--- src/rtl/instr_fetch_queue.sv ---
// Fetch front end: one outstanding imem read, returned words buffered with their PCs; state moves on the falling clock edge.
// Head appears the edge after ack with no bypass; fetch stalls when the FIFO plus the in-flight slot would overflow, and a redirect flushes.
module instr_fetch_queue #(
  parameter int                DEPTH    = 4,
  parameter int                PC_W     = 16,
  parameter logic [PC_W-1:0]   RESET_PC = '0
) (
  input  logic                         clock,
  input  logic                         reset_n,
  output logic                         imem_req,
  output logic [PC_W-1:0]              imem_addr,
  input  logic                         imem_ack,
  input  logic [15:0]                  imem_rdata,
  input  logic                         redirect,
  input  logic [PC_W-1:0]              redirect_pc,
  input  logic                         deq_ready,
  output logic                         deq_valid,
  output logic [15:0]                  deq_instr,
  output logic [PC_W-1:0]              deq_pc,
  output logic [$clog2(DEPTH+1)-1:0]   count
);

  localparam int CNT_W = $clog2(DEPTH+1);
  localparam int PTR_W = $clog2(DEPTH);

  typedef enum logic [1:0] {ST_IDLE, ST_WAIT, ST_DROP} state_e;

  state_e             state_q, state_d;
  logic [PC_W-1:0]    fetch_pc_q, fetch_pc_d;
  logic [PC_W-1:0]    addr_q, addr_d;
  logic [PTR_W-1:0]   rd_ptr_q, rd_ptr_d;
  logic [PTR_W-1:0]   wr_ptr_q, wr_ptr_d;
  logic [CNT_W-1:0]   count_q, count_d;
  logic [CNT_W-1:0]   count_after;
  logic [PC_W-1:0]    pc_mem_q    [DEPTH];
  logic [15:0]        instr_mem_q [DEPTH];
  logic               ack_vld;
  logic               push;
  logic               pop;

  always_comb begin
    ack_vld     = imem_ack && (state_q != ST_IDLE);
    pop         = (count_q != '0) && deq_ready && !redirect;
    push        = (state_q == ST_WAIT) && ack_vld && !redirect;
    count_after = count_q + CNT_W'(push) - CNT_W'(pop);

    state_d     = state_q;
    fetch_pc_d  = fetch_pc_q;
    addr_d      = addr_q;
    rd_ptr_d    = pop  ? rd_ptr_q + 1'b1 : rd_ptr_q;
    wr_ptr_d    = push ? wr_ptr_q + 1'b1 : wr_ptr_q;
    count_d     = count_after;

    case (state_q)
      ST_IDLE: begin
        if (redirect) begin
          fetch_pc_d = redirect_pc;
        end else if (count_q < CNT_W'(DEPTH)) begin
          state_d = ST_WAIT;
          addr_d  = fetch_pc_q;
        end
      end
      ST_WAIT: begin
        if (redirect) begin
          fetch_pc_d = redirect_pc;
          state_d    = ack_vld ? ST_IDLE : ST_DROP;
        end else if (ack_vld) begin
          fetch_pc_d = fetch_pc_q + 1'b1;
          // Keep streaming only while the next word is guaranteed a slot.
          if (count_after < CNT_W'(DEPTH)) begin
            addr_d = fetch_pc_q + 1'b1;
          end else begin
            state_d = ST_IDLE;
          end
        end
      end
      ST_DROP: begin
        if (redirect) begin
          fetch_pc_d = redirect_pc;
        end
        if (ack_vld) begin
          state_d = ST_IDLE;
        end
      end
      default: state_d = ST_IDLE;
    endcase

    if (redirect) begin
      rd_ptr_d = '0;
      wr_ptr_d = '0;
      count_d  = '0;
    end
  end

  always_ff @(negedge clock or negedge reset_n) begin
    if (!reset_n) begin
      state_q    <= ST_IDLE;
      fetch_pc_q <= RESET_PC;
      addr_q     <= RESET_PC;
      rd_ptr_q   <= '0;
      wr_ptr_q   <= '0;
      count_q    <= '0;
      for (int i = 0; i < DEPTH; i++) begin
        pc_mem_q[i]    <= '0;
        instr_mem_q[i] <= '0;
      end
    end else begin
      state_q    <= state_d;
      fetch_pc_q <= fetch_pc_d;
      addr_q     <= addr_d;
      rd_ptr_q   <= rd_ptr_d;
      wr_ptr_q   <= wr_ptr_d;
      count_q    <= count_d;
      if (push) begin
        pc_mem_q[wr_ptr_q]    <= fetch_pc_q;
        instr_mem_q[wr_ptr_q] <= imem_rdata;
      end
    end
  end

  assign imem_req  = (state_q != ST_IDLE);
  assign imem_addr = addr_q;
  assign deq_valid = (count_q != '0);
  assign deq_pc    = pc_mem_q[rd_ptr_q];
  assign deq_instr = instr_mem_q[rd_ptr_q];
  assign count     = count_q;

endmodule

--- config.mk ---
export PLATFORM = ihp-sg13g2
export DESIGN_NAME = instr_fetch_queue
export DESIGN_NICKNAME = d
export VERILOG_FILES = /design/src/rtl/instr_fetch_queue.sv
export SDC_FILE = /design/constraint.sdc
export NUM_CORES = 1
export LEC_CHECK = 0
export BUFFER_PORTS_ARGS = -buffer_cell sg13g2_buf_4
export CORE_MARGIN = 30
export CORE_UTILIZATION = 53
export CTS_CLUSTER_DIAMETER = 100
export DETAILED_ROUTE_END_ITERATION = 6
export GPL_ROUTABILITY_DRIVEN = 0
export PLACE_DENSITY = 0.78
export SKIP_LAST_GASP = 1
export SYNTH_ARGS = -nofsm -noshare
export SYNTH_HDL_FRONTEND = slang
export SYNTH_SLANG_ARGS = --single-unit
export TNS_END_PERCENT = 30
--- constraint.sdc ---
create_clock -name clock -period 1.2 [get_ports clock]
set_input_delay 0.06 -clock clock [delete_from_list [all_inputs] [get_ports clock]]
set_output_delay 0.06 -clock clock [all_outputs]
set_load 0.1 [all_outputs]
--- ihp-sg13g2_excerpts/config.mk ---
# Excerpt of ihp-sg13g2/config.mk
# A value set with ?= is a default, which the design's own settings replace.
export DONT_USE_CELLS += \
sg13g2_lgcp_1 \
sg13g2_sighold \
sg13g2_slgcp_1 \
sg13g2_dfrbp_2
export CORE_MARGIN ?= 17.5
export PLACE_DENSITY ?= 0.65
export MIN_ROUTING_LAYER    ?= Metal2
export MAX_ROUTING_LAYER    ?= Metal5
--- ihp-sg13g2_excerpts/tech.lef ---
# Excerpt of ihp-sg13g2/lef/sg13g2_tech.lef
LAYER Metal2
  TYPE ROUTING ;
  DIRECTION VERTICAL ;
  PITCH 0.48 ;
  WIDTH 0.20 ;
END Metal2
LAYER Metal3
  TYPE ROUTING ;
  DIRECTION HORIZONTAL ;
  PITCH 0.42 ;
  WIDTH 0.20 ;
END Metal3
LAYER Metal4
  TYPE ROUTING ;
  DIRECTION VERTICAL ;
  PITCH 0.48 ;
  WIDTH 0.20 ;
END Metal4
LAYER Metal5
  TYPE ROUTING ;
  DIRECTION HORIZONTAL ;
  PITCH 0.42 ;
  WIDTH 0.20 ;
END Metal5
# Excerpt of ihp-sg13g2/lef/sg13g2_stdcell.lef
SITE CoreSite
  CLASS CORE ;
  SIZE 0.48 BY 3.78 ;
END CoreSite
--- ihp-sg13g2_excerpts/setRC.tcl ---
# Excerpt of ihp-sg13g2/setRC.tcl
# kohm/um and pF/um, for estimates until the routed wires are extracted.
set_layer_rc -layer Metal2 -resistance 2.53519E-03 -capacitance 1.69121E-04
set_layer_rc -layer Metal3 -resistance 1.54329E-03 -capacitance 1.82832E-04
set_layer_rc -layer Metal4 -resistance 6.31424E-04 -capacitance 1.66454E-04
set_layer_rc -layer Metal5 -resistance 6.84051E-04 -capacitance 8.57431E-05
set_wire_rc -signal -resistance 2.07259E-03 -capacitance 1.73072E-04
set_wire_rc -clock -resistance 2.48603E-03 -capacitance 1.44812E-04
--- ihp-sg13g2_excerpts/cells.lib ---
/* An excerpt, not the whole library; the values are those that the flow read. It holds, for a
   selection of cell families, the type with the most instances after synthesis of run 1. Everything
   else is left out. */
/* ihp-sg13g2/lib/sg13g2_stdcell_typ_1p20V_25C.lib */
library (sg13g2_stdcell_typ_1p20V_25C) {
  delay_model : table_lookup;
  capacitive_load_unit (1,pf);
  leakage_power_unit : "1pW";
  time_unit : "1ns";
  voltage_unit : "1V";
  nom_temperature : 25;
  nom_voltage : 1.2;
  operating_conditions (sg13g2_stdcell_typ_1p20V_25C) {
    process : 1;
    temperature : 25;
    voltage : 1.2;
  }
  cell (sg13g2_dfrbpq_1) {
    area : 48.9888;
    cell_leakage_power : 510.516;
    pin (Q) {
      direction : "output";
      function : "IQ";
      max_capacitance : 0.3;
    }
    pin (CLK) {
      direction : "input";
      capacitance : 0.00276968;
    }
    pin (D) {
      direction : "input";
      capacitance : 0.00141962;
    }
    pin (RESET_B) {
      direction : "input";
      capacitance : 0.00508666;
    }
    ff (IQ,IQN) {
      clear : "RESET_B'";
      clocked_on : "CLK";
      next_state : "D";
    }
  }
  cell (sg13g2_mux2_1) {
    area : 18.144;
    cell_leakage_power : 246.339;
    pin (X) {
      direction : "output";
      function : "(!S*A0)+(S*A1)";
      max_capacitance : 0.3;
    }
    pin (A0) {
      direction : "input";
      capacitance : 0.00278055;
    }
    pin (A1) {
      direction : "input";
      capacitance : 0.00288461;
    }
    pin (S) {
      direction : "input";
      capacitance : 0.00505031;
    }
  }
  cell (sg13g2_o21ai_1) {
    area : 9.072;
    cell_leakage_power : 126.64;
    pin (Y) {
      direction : "output";
      function : "!((A1+A2)*B1)";
      max_capacitance : 0.3;
    }
    pin (A1) {
      direction : "input";
      capacitance : 0.00337155;
    }
    pin (A2) {
      direction : "input";
      capacitance : 0.0033406;
    }
    pin (B1) {
      direction : "input";
      capacitance : 0.00320963;
    }
  }
}
; Word level (Yosys, flattened, before mapping)
; Index checks and enable logic that the tools add are counted.
[word_totals]
register_bits = 169
inputBits = 37
out_inout_bits = 53
elab_cells = 88
[classes]
add_sub_neg = 5
n_lt_le_gt_ge = 5
eq_ne = 11
muxes = 33
bitwise_logic = 2
reduce_logical = 18
[op_table]
columns = cell, n
row1 = 2-to-1 mux 16 bit, 13
row2 = bitwise mux 64 bit, 2
row3 = binary-select mux 16 bit (select 2 bit), 2
row4 = one-hot mux 16 bit (2 select lines), 2
row5 = demux 16 bit (select 2 bit), 1
row6 = 2-to-1 mux 2 bit, 11
row7 = "adder 16 x 1 -> 16 bit, second input constant", 1
row8 = "inequality test 2 bit, second input constant", 5
row9 = nonzero test 2 bit, 5
row10 = "greater-or-equal comparator 3 bit, second input constant", 2
row11 = logical AND 1 bit, 6
row12 = "< comparator 3 bit, second input constant", 2
row13 = "inequality test 3 bit, second input constant", 2
row14 = NOT 2 -> 3 bit, 2
row15 = one-hot mux 2 bit (3 select lines), 1
row16 = AND reduction 6 bit, 1
row17 = AND reduction 5 bit, 1
row18 = "adder 2 x 1 -> 2 bit, second input constant", 2
row19 = "inequality test 2 x 1 -> 1 bit, second input constant", 2
row20 = adder 3 x 1 -> 3 bit, 1
row21 = "< comparator 3 x 1 -> 1 bit, second input constant", 1
row22 = 2-to-1 mux 3 bit, 1
row23 = AND reduction 3 bit, 1
row24 = nonzero test 3 bit, 1
row25 = other kinds (6), 6

; Logic depth before layout (Yosys ltp)
; Gate-level depths: netlist of run 1.
[logic_depth]
word_depth = 11
ltp_mapped = 9
ltp_nobuf = 5

; The excerpt's cells in the synthesized netlist of run 1
[synth_cell_usage]
columns = cell, n, area_um2
row1 = dfrbpq_1, 169, 8279.1
row2 = mux2_1, 112, 2032.1
row3 = o21ai_1, 54, 489.9
row4 = types not in the excerpt (33), 284, 3721.0
row5 = all cells, 619, 14522.2

==> results of run 1 <==
## layer usage
metal | vias to the layer above | track usage | share of wire | routed length (um)
Metal4 | 0 | 0.00265 | 0.060 | 2360
Metal3 | 359 | 0.135 | 0.39 | 15200
Metal2 | 3595 | 0.256 | 0.55 | 21600
Metal1 | 3370 | - | - | -
Metal5 | - | 0 | 0 | 0
## synth_stat cells, drive strengths merged
library cell and n:
nand3 13, or4 1, and2 5, nor2 18
xor2 7, a22oi 8, nor3 9, mux2 116
and3 1, inv 13, nor2b 3, nand2 46
nor4 3, a221oi 3, nand2b 8, or2 3
a21o 7, and4 1, a21oi 19, dfrbpq 169
nand3b 3, xnor2 13, nand4 6, o21ai 54
mux4 32, buf 56, or3 2
## registers in the layout, indices dropped and copies added (netlist names)
register     count
fetch_pc_q      16
state_q          2
wr_ptr_q         2
imem_addr       16
pc_mem_q        64
count            3
rd_ptr_q         2
instr_mem_q     64
## through the flow
step	setup WS, ns	area, um^2	std cells
after global routing	-0.743	21800	1106
after CTS	-0.698	21100	1091
after floorplan	-0.347	14900	619
final	-0.692	21800	1106
after detailed placement	-0.530	17800	848
after global placement	-0.463	17800	848
## worst paths after layout
path,slack [ns],start,endpoint,cells past startpoint
setup reg to reg,-0.17,state_q[1],pc_mem_q[48],7
hold / removal,0.29,pc_mem_q[45],pc_mem_q[45],2
hold reg to reg,0.29,pc_mem_q[45],pc_mem_q[45],2
max in group asynchronous,0.36,reset_n,fetch_pc_q[8],3
setup / recovery,-0.69,rd_ptr_q[0],deq_pc[2],4
min in group asynchronous,0.55,reset_n,fetch_pc_q[14],2
## power groups by stage
stage                     Combinational [W]  Clock [W]  Sequential, W
after floorplan                     0.00271   0.000604        0.00980
after global placement              0.00450   0.000604        0.00940
after detailed placement            0.00457   0.000604        0.00945
after CTS                           0.00528    0.00733        0.00946
after global routing                0.00585    0.00812        0.00960
final                               0.00563    0.00762        0.00955
## kinds of logic (layout without fill, tap and decap cells)
family | Yosys count | count (layout) | synth area share
and+or+nand+nor | 122 | 122 | 0.0752
buffers and inverters | 69 | 556 | 0.0446
xor gates and xnor gates | 20 | 20 | 0.0200
muxes | 148 | 148 | 0.229
AOI/OAI and AO/OA | 91 | 91 | 0.0607
DFF | 169 | 169 | 0.570
## area by class of cell
cell class                      count  area (um^2)  area share
Inverter                           12         67.1     0.00309
Multi-Input combinational cell    381         5640       0.259
Clock buffer                       49         1500      0.0691
Sequential cell                   169         8320       0.382
Clock inverter                    178          969      0.0445
Timing Repair Buffer              317         5250       0.242
## timing repair
action / CTS / global route
pin swaps: 1 / 13
setup buffers: 17 / 16
endpoints found under the setup margin: 149 / 215
gates resized for setup: 68 / 67
## tightest hold or removal path: cells and delay by family (launching register included)
family	cells	cell delay (ns)
compound gates	1	0.04
flops	1	0.18
simple gates	1	0.04
==> results.md, run 1 <==
- DRC Markers: 0
- Pre-antenna DRT Iters: 5
- Synthesis Warnings: 1
- Antenna viol nets, final: 0
- Number of vias in the routed layout: between 7,000 and 8,000
- Area Growth Syn to Fin: 49.8%
- Initial Utilization: 0.541
- Max Root-Sink Buffers: 3
- Capturing element type of the critical path: primary output
- Worst Skew: approximately 0.04 ns
- Count of filler cells inserted in the layout: ~800
- Slew HR: 0.906
- Vias in the first global route: 7,153
- Setup Crit Path Kind: reg2out
- Number of maximum-capacitance constraint violations: 0
- Worst path top cell family by delay: buffers and inverters
- Global-route total usage across every layer: 0.0950
- Worst-Skew Late Latency: 0.42 ns
- Clock Sinks: around 170
- Number of port buffers: 89
- Pins over their fanout limit: 1
- Final number of hold-violating endpoints: 0
- Share of total power in sequential cells: 0.419
- Final setup fails: 214
- Clock tree from TritonCTS: built
- Class of the tightest hold or removal check: reg2reg
- Root buffer cell: buf_8
- Data arrival at the endpoint of the critical path: about 1.8 ns
- Ordered cell list for the critical path: buf_16 > buf_8 > mux4_1 > buf_8
- Slowest CP cell: mux4_1
- Post-synthesis cell type with the largest combined area: dfrbpq_1
- CP peak stage delay: 0.27 ns
- Switch share: 0.299
- Antenna cells: 0
- Routed wire length: between 30,000 and 40,000 um
- Fraction of final layout cells with drive strength greater than 1: 0.264
- Maximum level of the CTS H-tree: 5
- I/O pin count: 90
- Max Transition Viols Final: 0
- Grt ovf: 0
- Mapped Nets: between 600 and 700
- Via-to-Cell Ratio: 6.62
- Required time at the worst-slack endpoint: 1.14 ns
- Width of the die: ~230 um
- Static leakage: a little under 600 nW
- Largest fanout on the critical path: 6
- Post-route core utilization: 0.811
- Combinational power share: 0.247
- Power density normalized to cell area: about 1000 mW/mm^2
- Hold bufs inserted after CTS: 0
- Total power after layout: 0.0228 W
- Fraction of synthesized cell area taken by the top area cell type: 0.570
- Status: finished, violations left
- Maximum number of pins on one net before global-route repair: 17
- Final WS setup: -0.692 ns
- Average wire per standard cell: 35.4 um
- Initial antenna violation count: 0
- Detailed-placement wirelength estimate: 22,000 um
- Post-Synthesis Mean Instance Area: 23.5 um^2
- Worst vdd rail ir drop: 11.7 mV
- Number of design-rule violations left by the first detailed-router iteration: approximately 510
- Setup repair after global routing missed its margin: true
- Summed instance area of the synthesized netlist: 0.0145 mm^2
- Worst Setup Start Kind: flop
- First-pass GRT wire length: 55,200 um
- Total number of placement rows: 43
- Main area contributors after synthesis: dfrbpq_1, mux2_1, mux4_1, o21ai_1, nand2_1
- Post-Route Setup TNS: -36.70 ns
- Most common cell after layout, fill and taps aside: inv_1
- Tap Cells: 0
- Yosys reg bits: approximately 170
- Die span in y: ~230 um
- Slew @ Worst Pin: 0.235 ns
- Internal portion of total power: 0.0160 W
- Number of nets in the layout: 1,136
- Total CTS buffers: slightly below 50
- Number of standard cells after synthesis: slightly above 600
- Area enclosed by the die boundary: ~0.05 mm^2
- CP Buf/Inv Count: 3
- Top library cells by usage in the layout, fill and taps aside: inv_1, dfrbpq_1, buf_1
- Clock-pin slew of the registers on the worst-case setup and hold paths: around 0.03 ns
- Worst hold slack across all endpoints: just under 0.3 ns
- Synth cell types: 36
- Switching power of the nets: just under 0.007 W
- Area of the core: about 0.027 mm^2
- Failing checks: fanout limit, setup timing
- Sequential element share of the synthesized area: 0.570
- Most common cell on crit path: buf_8
- Proportion of power drawn by the clock network: 0.334
No activity file was read; power rests on OpenSTA's default activity.
==> run 2, diff against run 1 <==
--- a/config.mk
+++ b/config.mk
@@ -7,11 +7,11 @@
 export LEC_CHECK = 0
 export BUFFER_PORTS_ARGS = -buffer_cell sg13g2_buf_4
 export CORE_MARGIN = 30
-export CORE_UTILIZATION = 53
+export CORE_UTILIZATION = 50
 export CTS_CLUSTER_DIAMETER = 100
 export DETAILED_ROUTE_END_ITERATION = 6
 export GPL_ROUTABILITY_DRIVEN = 0
-export PLACE_DENSITY = 0.78
+export PLACE_DENSITY = 0.75
 export SKIP_LAST_GASP = 1
 export SYNTH_ARGS = -nofsm -noshare
 export SYNTH_HDL_FRONTEND = slang
==> run 2 against run 1 <==
The run still ends with fanout limit, setup timing unresolved. Count of clock-buffer cells in the layout stayed put. Sequential share of layout area is 0.71 points higher. Power is 2.7% lower. Largest cell class unchanged. Non-clock buffer count stayed put. Final area is 1.8% lower. First-iteration DRC count is 26% lower.
==> results.md, run 2 (synthesis gave the netlist of run 1 again) <==
- Hold bufs inserted after CTS: 0
- Detailed-placement wirelength estimate: ~22,000 um
- Max Root-Sink Buffers: 3
- Average wire per standard cell: between 20 and 30 um
- Number of maximum-capacitance constraint violations: 0
- Area Growth Syn to Fin: 47.1%
- Required time at the worst-slack endpoint: ~1.1 ns
- Number of nets in the layout: between 1,000 and 1,500
- Setup repair after global routing missed its margin: true
- Total CTS buffers: between 40 and 50
- Clock Sinks: between 150 and 200
- Global-route total usage across every layer: 0.0796
- Slew HR: 0.896
- Max Transition Viols Final: 0
- Pre-antenna DRT Iters: 4
- Number of port buffers: 89
- Area enclosed by the die boundary: ~0.053 mm^2
- Root buffer cell: buf_8
- Power density normalized to cell area: roughly 1000 mW/mm^2
- Failing checks: fanout limit, setup timing
- Width of the die: 230 um
- Initial Utilization: 0.502
- Via-to-Cell Ratio: 5.99
- Class of the tightest hold or removal check: reg2reg
- I/O pin count: 90
- DRC Markers: 0
- Maximum level of the CTS H-tree: 5
- Antenna cells: 0
- Most common cell after layout, fill and taps aside: inv_1
- Grt ovf: 0
- Clock tree from TritonCTS: built
- Final number of hold-violating endpoints: 0
- Slew @ Worst Pin: approximately 0.26 ns
- Total number of placement rows: 45
- Worst vdd rail ir drop: 11.2 mV
- Setup Crit Path Kind: reg2out
- Number of vias in the routed layout: roughly 6,600
- Final setup fails: ~180
- Static leakage: just over 700 nW
- Number of design-rule violations left by the first detailed-router iteration: 380
- Maximum number of pins on one net before global-route repair: 17
- Capturing element type of the critical path: primary output
- Worst Skew: approximately 0.023 ns
- Vias in the first global route: a little under 7,000
- Cell count of the worst reg-to-reg path: 8
- Status: finished, violations left
- Initial antenna violation count: 0
- Post-Place Setup Slack: -0.504 ns
- Largest registers: instr_mem_q x64, pc_mem_q x64
- Top library cells by usage in the layout, fill and taps aside: inv_1, dfrbpq_1, buf_1
- Hold-critical path depth: 2
- Worst-Skew Late Latency: about 0.4 ns
- Worst hold slack across all endpoints: around 0.29 ns
- Data arrival at the endpoint of the critical path: between 1.5 and 2 ns
- Pins over their fanout limit: 1
- Routed wire length: roughly 33,000 um
- Post-Route Setup TNS: -30.09 ns
- Tap Cells: 0
- Worst Setup Start Kind: flop
- Fraction of final layout cells with drive strength greater than 1: 0.246
- Die span in y: roughly 230 um
- Final WS setup: -0.706 ns
- Area of the core: approximately 0.029 mm^2
- First-pass GRT wire length: 49,800 um
- Largest fanout on the critical path: 8
- Antenna viol nets, final: 0
- Clock-pin slew of the registers on the worst-case setup and hold paths: roughly 0.030 ns
## run 2: critical path: stages, from the launching register on
cell	delay [ns]
dfrbpq_2	0.25
buf_16	0.12
buf_16	0.09
mux4_1	0.26
buf_8	0.13
## run 2: per-layer routing
metal / vias up / global-route usage / wire length [um] / share of wire
Metal3: 202 / 0.120 / 13400 / 0.40
Metal2: 3051 / 0.206 / 18500 / 0.56
Metal5: - / 0 / 0 / 0
Metal1: 3373 / - / - / -
Metal4: 0 / 0.00267 / 1230 / 0.037
## run 2: power by group
group / switching (W) / internal [W]
sequential: 0.000464 / 0.00904
combinational: 0.00296 / 0.00243
clock: 0.00285 / 0.00443
## run 2: timing repair
item,CTS,global route
hold endpoints to repair,0,0
setup buffers,10,22
pin swaps,2,7
gates resized for setup,48,65
endpoints found under the setup margin,132,223
## run 2: stage by stage
stage | power [W] | utilization | cells | area (um^2)
2_1_floorplan | 0.0131 | - | 619 | 14900
3_3_place_gp | 0.0145 | 0.608 | 848 | 17600
3_5_place_dp | 0.0146 | 0.608 | 850 | 17600
4_1_cts | 0.0217 | 0.712 | 1086 | 20600
5_1_grt | 0.0230 | 0.739 | 1106 | 21400
6_report | 0.0222 | 0.739 | 1106 | 21400
## run 2: cell type report
class	count	area, um^2
repair buffers	317	4880
clock inverters	178	969
clock buffers	49	1500
inverters	12	67.1
flip-flops and latches	169	8320
multi-input cells	381	5620
fillers	1085	7540
## run 2: final timing paths
kind,slack (ns),start,end
min in group asynchronous,0.62,reset_n,instr_mem_q[7]
min,0.29,pc_mem_q[30],pc_mem_q[30]
max,-0.71,rd_ptr_q[0],deq_instr[1]
max reg2reg,-0.11,count[0],imem_addr[9]
max in group asynchronous,-0.01,reset_n,instr_mem_q[1]
min reg2reg,0.29,pc_mem_q[30],pc_mem_q[30]
==> run 3, diff against run 2 <==
--- a/config.mk
+++ b/config.mk
@@ -6,12 +6,12 @@
 export NUM_CORES = 1
 export LEC_CHECK = 0
 export BUFFER_PORTS_ARGS = -buffer_cell sg13g2_buf_4
-export CORE_MARGIN = 30
+export CORE_MARGIN = 20
 export CORE_UTILIZATION = 50
 export CTS_CLUSTER_DIAMETER = 100
 export DETAILED_ROUTE_END_ITERATION = 6
 export GPL_ROUTABILITY_DRIVEN = 0
-export PLACE_DENSITY = 0.75
+export PLACE_DENSITY_LB_ADDON = 0.15
 export SKIP_LAST_GASP = 1
 export SYNTH_ARGS = -nofsm -noshare
 export SYNTH_HDL_FRONTEND = slang
==> constraint.sdc (replaced) <==
create_clock -name clock -period 1.9 [get_ports clock]
set_input_delay 0.095 -clock clock [delete_from_list [all_inputs] [get_ports clock]]
set_output_delay 0.095 -clock clock [all_outputs]
set_load 0.1 [all_outputs]
==> run 3 against run 2 <==
The run still ends with fanout limit, setup timing unresolved. Power is 40% lower. Count of clock-buffer cells in the layout did not move. Via count is 9.3% lower. Routed wire length decreased by 13%. First-iteration DRC count down 33%. Die area fell by 17%. Flip-flop and latch count unchanged. Worst setup slack improved by 0.36 ns. Non-clock buffer count fell by 100. Critical path depth is the same. Global-route usage is 0.90 points higher. Sequential share of layout area is 2.9 points higher. Critical path type unchanged.
==> results.md, run 3 (synthesis gave the netlist of run 1 again) <==
- Status: finished, violations left
- Failing checks: fanout limit, setup timing
- Final WS setup: -0.351 ns
- Number of nets in the layout: 1,036
- Slowest CP cell: mux4_1
- Class of the tightest hold or removal check: reg2reg
- Largest registers: instr_mem_q x64, pc_mem_q x64
- Clock tree from TritonCTS: built
- Area Growth Syn to Fin: 36.2%
- Pre-antenna DRT Iters: 4
- Final number of hold-violating endpoints: 0
- Setup Crit Path Kind: reg2out
- Number of port buffers: between 80 and 90
- Routed wire length: ~29,000 um
- Average wire per standard cell: 28.7 um
- Max Root-Sink Buffers: 3
- Root buffer cell: buf_8
- Initial Utilization: 0.514
- Worst Setup Start Kind: flop
- Area of the core: between 0.02 and 0.03 mm^2
- Data arrival at the endpoint of the critical path: between 2 and 2.5 ns
- Total number of placement rows: 44
- Tap Cells: 0
- Worst-Skew Late Latency: 0.40 ns
- Clock Sinks: between 150 and 200
- Most common cell on crit path: buf_16
- Total CTS buffers: around 50
- Count of filler cells inserted in the layout: 1,200
- Die span in y: between 200 and 250 um
- Antenna cells: 0
- Worst hold slack across all endpoints: ~0.28 ns
- Ordered cell list for the critical path: buf_16 > buf_16 > mux4_1 > buf_8
- Hold bufs inserted after CTS: 0
- Maximum level of the CTS H-tree: 5
- First-pass GRT wire length: around 45,000 um
- Pins over their fanout limit: 1
- Slew @ Worst Pin: between 0.3 and 0.4 ns
- Top library cells by usage in the layout, fill and taps aside: inv_1, dfrbpq_1, mux2_1
- Final setup fails: 34
- Fraction of final layout cells with drive strength greater than 1: 0.227
- I/O pin count: 90
- Power density normalized to cell area: roughly 680 mW/mm^2
- Grt ovf: 0
- Worst vdd rail ir drop: approximately 6.7 mV
- Antenna viol nets, final: 0
- Required time at the worst-slack endpoint: approximately 1.8 ns
- Worst Skew: about 0.016 ns
- Number of design-rule violations left by the first detailed-router iteration: ~250
- Number of vias in the routed layout: 6,011
- Capturing element type of the critical path: primary output
- Setup repair after global routing missed its margin: true
- Post-DP Area: 0.0170 mm^2
- Static leakage: 718 nW
- Layout Cell Area excl Fill: a little under 0.02 mm^2
- Clock-pin slew of the registers on the worst-case setup and hold paths: around 0.03 ns
- Number of maximum-capacitance constraint violations: 0
- Area enclosed by the die boundary: 0.0443 mm^2
- Maximum number of pins on one net before global-route repair: 17
- Vias in the first global route: about 6,500
- Initial antenna violation count: 0
- Most common cell after layout, fill and taps aside: inv_1
- CP peak stage delay: about 0.26 ns
- Width of the die: approximately 210 um
- DRC Markers: 0
- Detailed-placement wirelength estimate: approximately 20,000 um
- Largest fanout on the critical path: 8
- Slew HR: 0.859
- Max Transition Viols Final: 0
- Global-route total usage across every layer: 0.0886
- Via-to-Cell Ratio: ~6.0
==> run 3: changes by cell type in the layout (fill, tap and decap cells not counted), sizes merged <==
| cell | delta |
|---|---|
| buf | -100 |
==> run 3: layout make-up <==
cell class,count,area (um^2),area share
Inverter,12,65.3,0.00330
Timing Repair Buffer,217,3370,0.170
Multi-Input combinational cell,381,5600,0.283
Sequential cell,169,8280,0.419
Clock buffer,49,1500,0.0760
Clock inverter,178,969,0.0490
==> run 3: worst max-delay path, delay by kind of cell, from the launching register on <==
family                 cells  cell delay, ns
flip-flops                 1            0.23
multiplexers               1            0.26
buffers and inverters      3            0.32
==> run 3: power by group <==
group	total [W]	internal [W]	switching, W
Combinational	0.00285	0.00113	0.00171
Sequential	0.00597	0.00569	0.000278
Clock	0.00456	0.00280	0.00177
Total	0.0134	0.00962	0.00376
==> run 3: through the flow <==
step,util,power (W),setup TNS (ns),setup WS (ns),cells
after detailed placement,0.602,0.00907,-12.23,-0.223,779
after CTS,0.698,0.0134,-11.71,-0.389,1006
after floorplan,-,0.00826,-2.23,-0.0634,619
final,0.700,0.0134,-10.39,-0.351,1006
after global placement,0.602,0.00903,-9.96,-0.176,778
after global routing,0.700,0.0139,-12.90,-0.431,1006
==> run 3: metal layers <==
metal   up-vias  track usage  wire length, um
Metal1     3166            -                -
Metal2     2747        0.226            15900
Metal3       98        0.136            12400
Metal4        0      0.00159              525
Metal5        -            0                0
==> run 3: timing repair <==
| item | in CTS | in global routing |
|---|---|---|
| setup endpoints to repair | 34 | 35 |
| gates resized for setup | 24 | 6 |
| setup buffers | 1 | 0 |
==> run 3: worst paths after layout <==
path                          startpoint         endpoint  slack [ns]  depth (start not counted)
setup / recovery             rd_ptr_q[0]        deq_pc[1]       -0.35                          4
hold / removal              imem_addr[1]     imem_addr[1]        0.28                          2
setup reg to reg           fetch_pc_q[0]    imem_addr[13]        0.45                          5
hold reg to reg             imem_addr[1]     imem_addr[1]        0.28                          2
max in group asynchronous        reset_n   fetch_pc_q[15]        0.51                          4
min in group asynchronous        reset_n  instr_mem_q[51]        0.96                          2
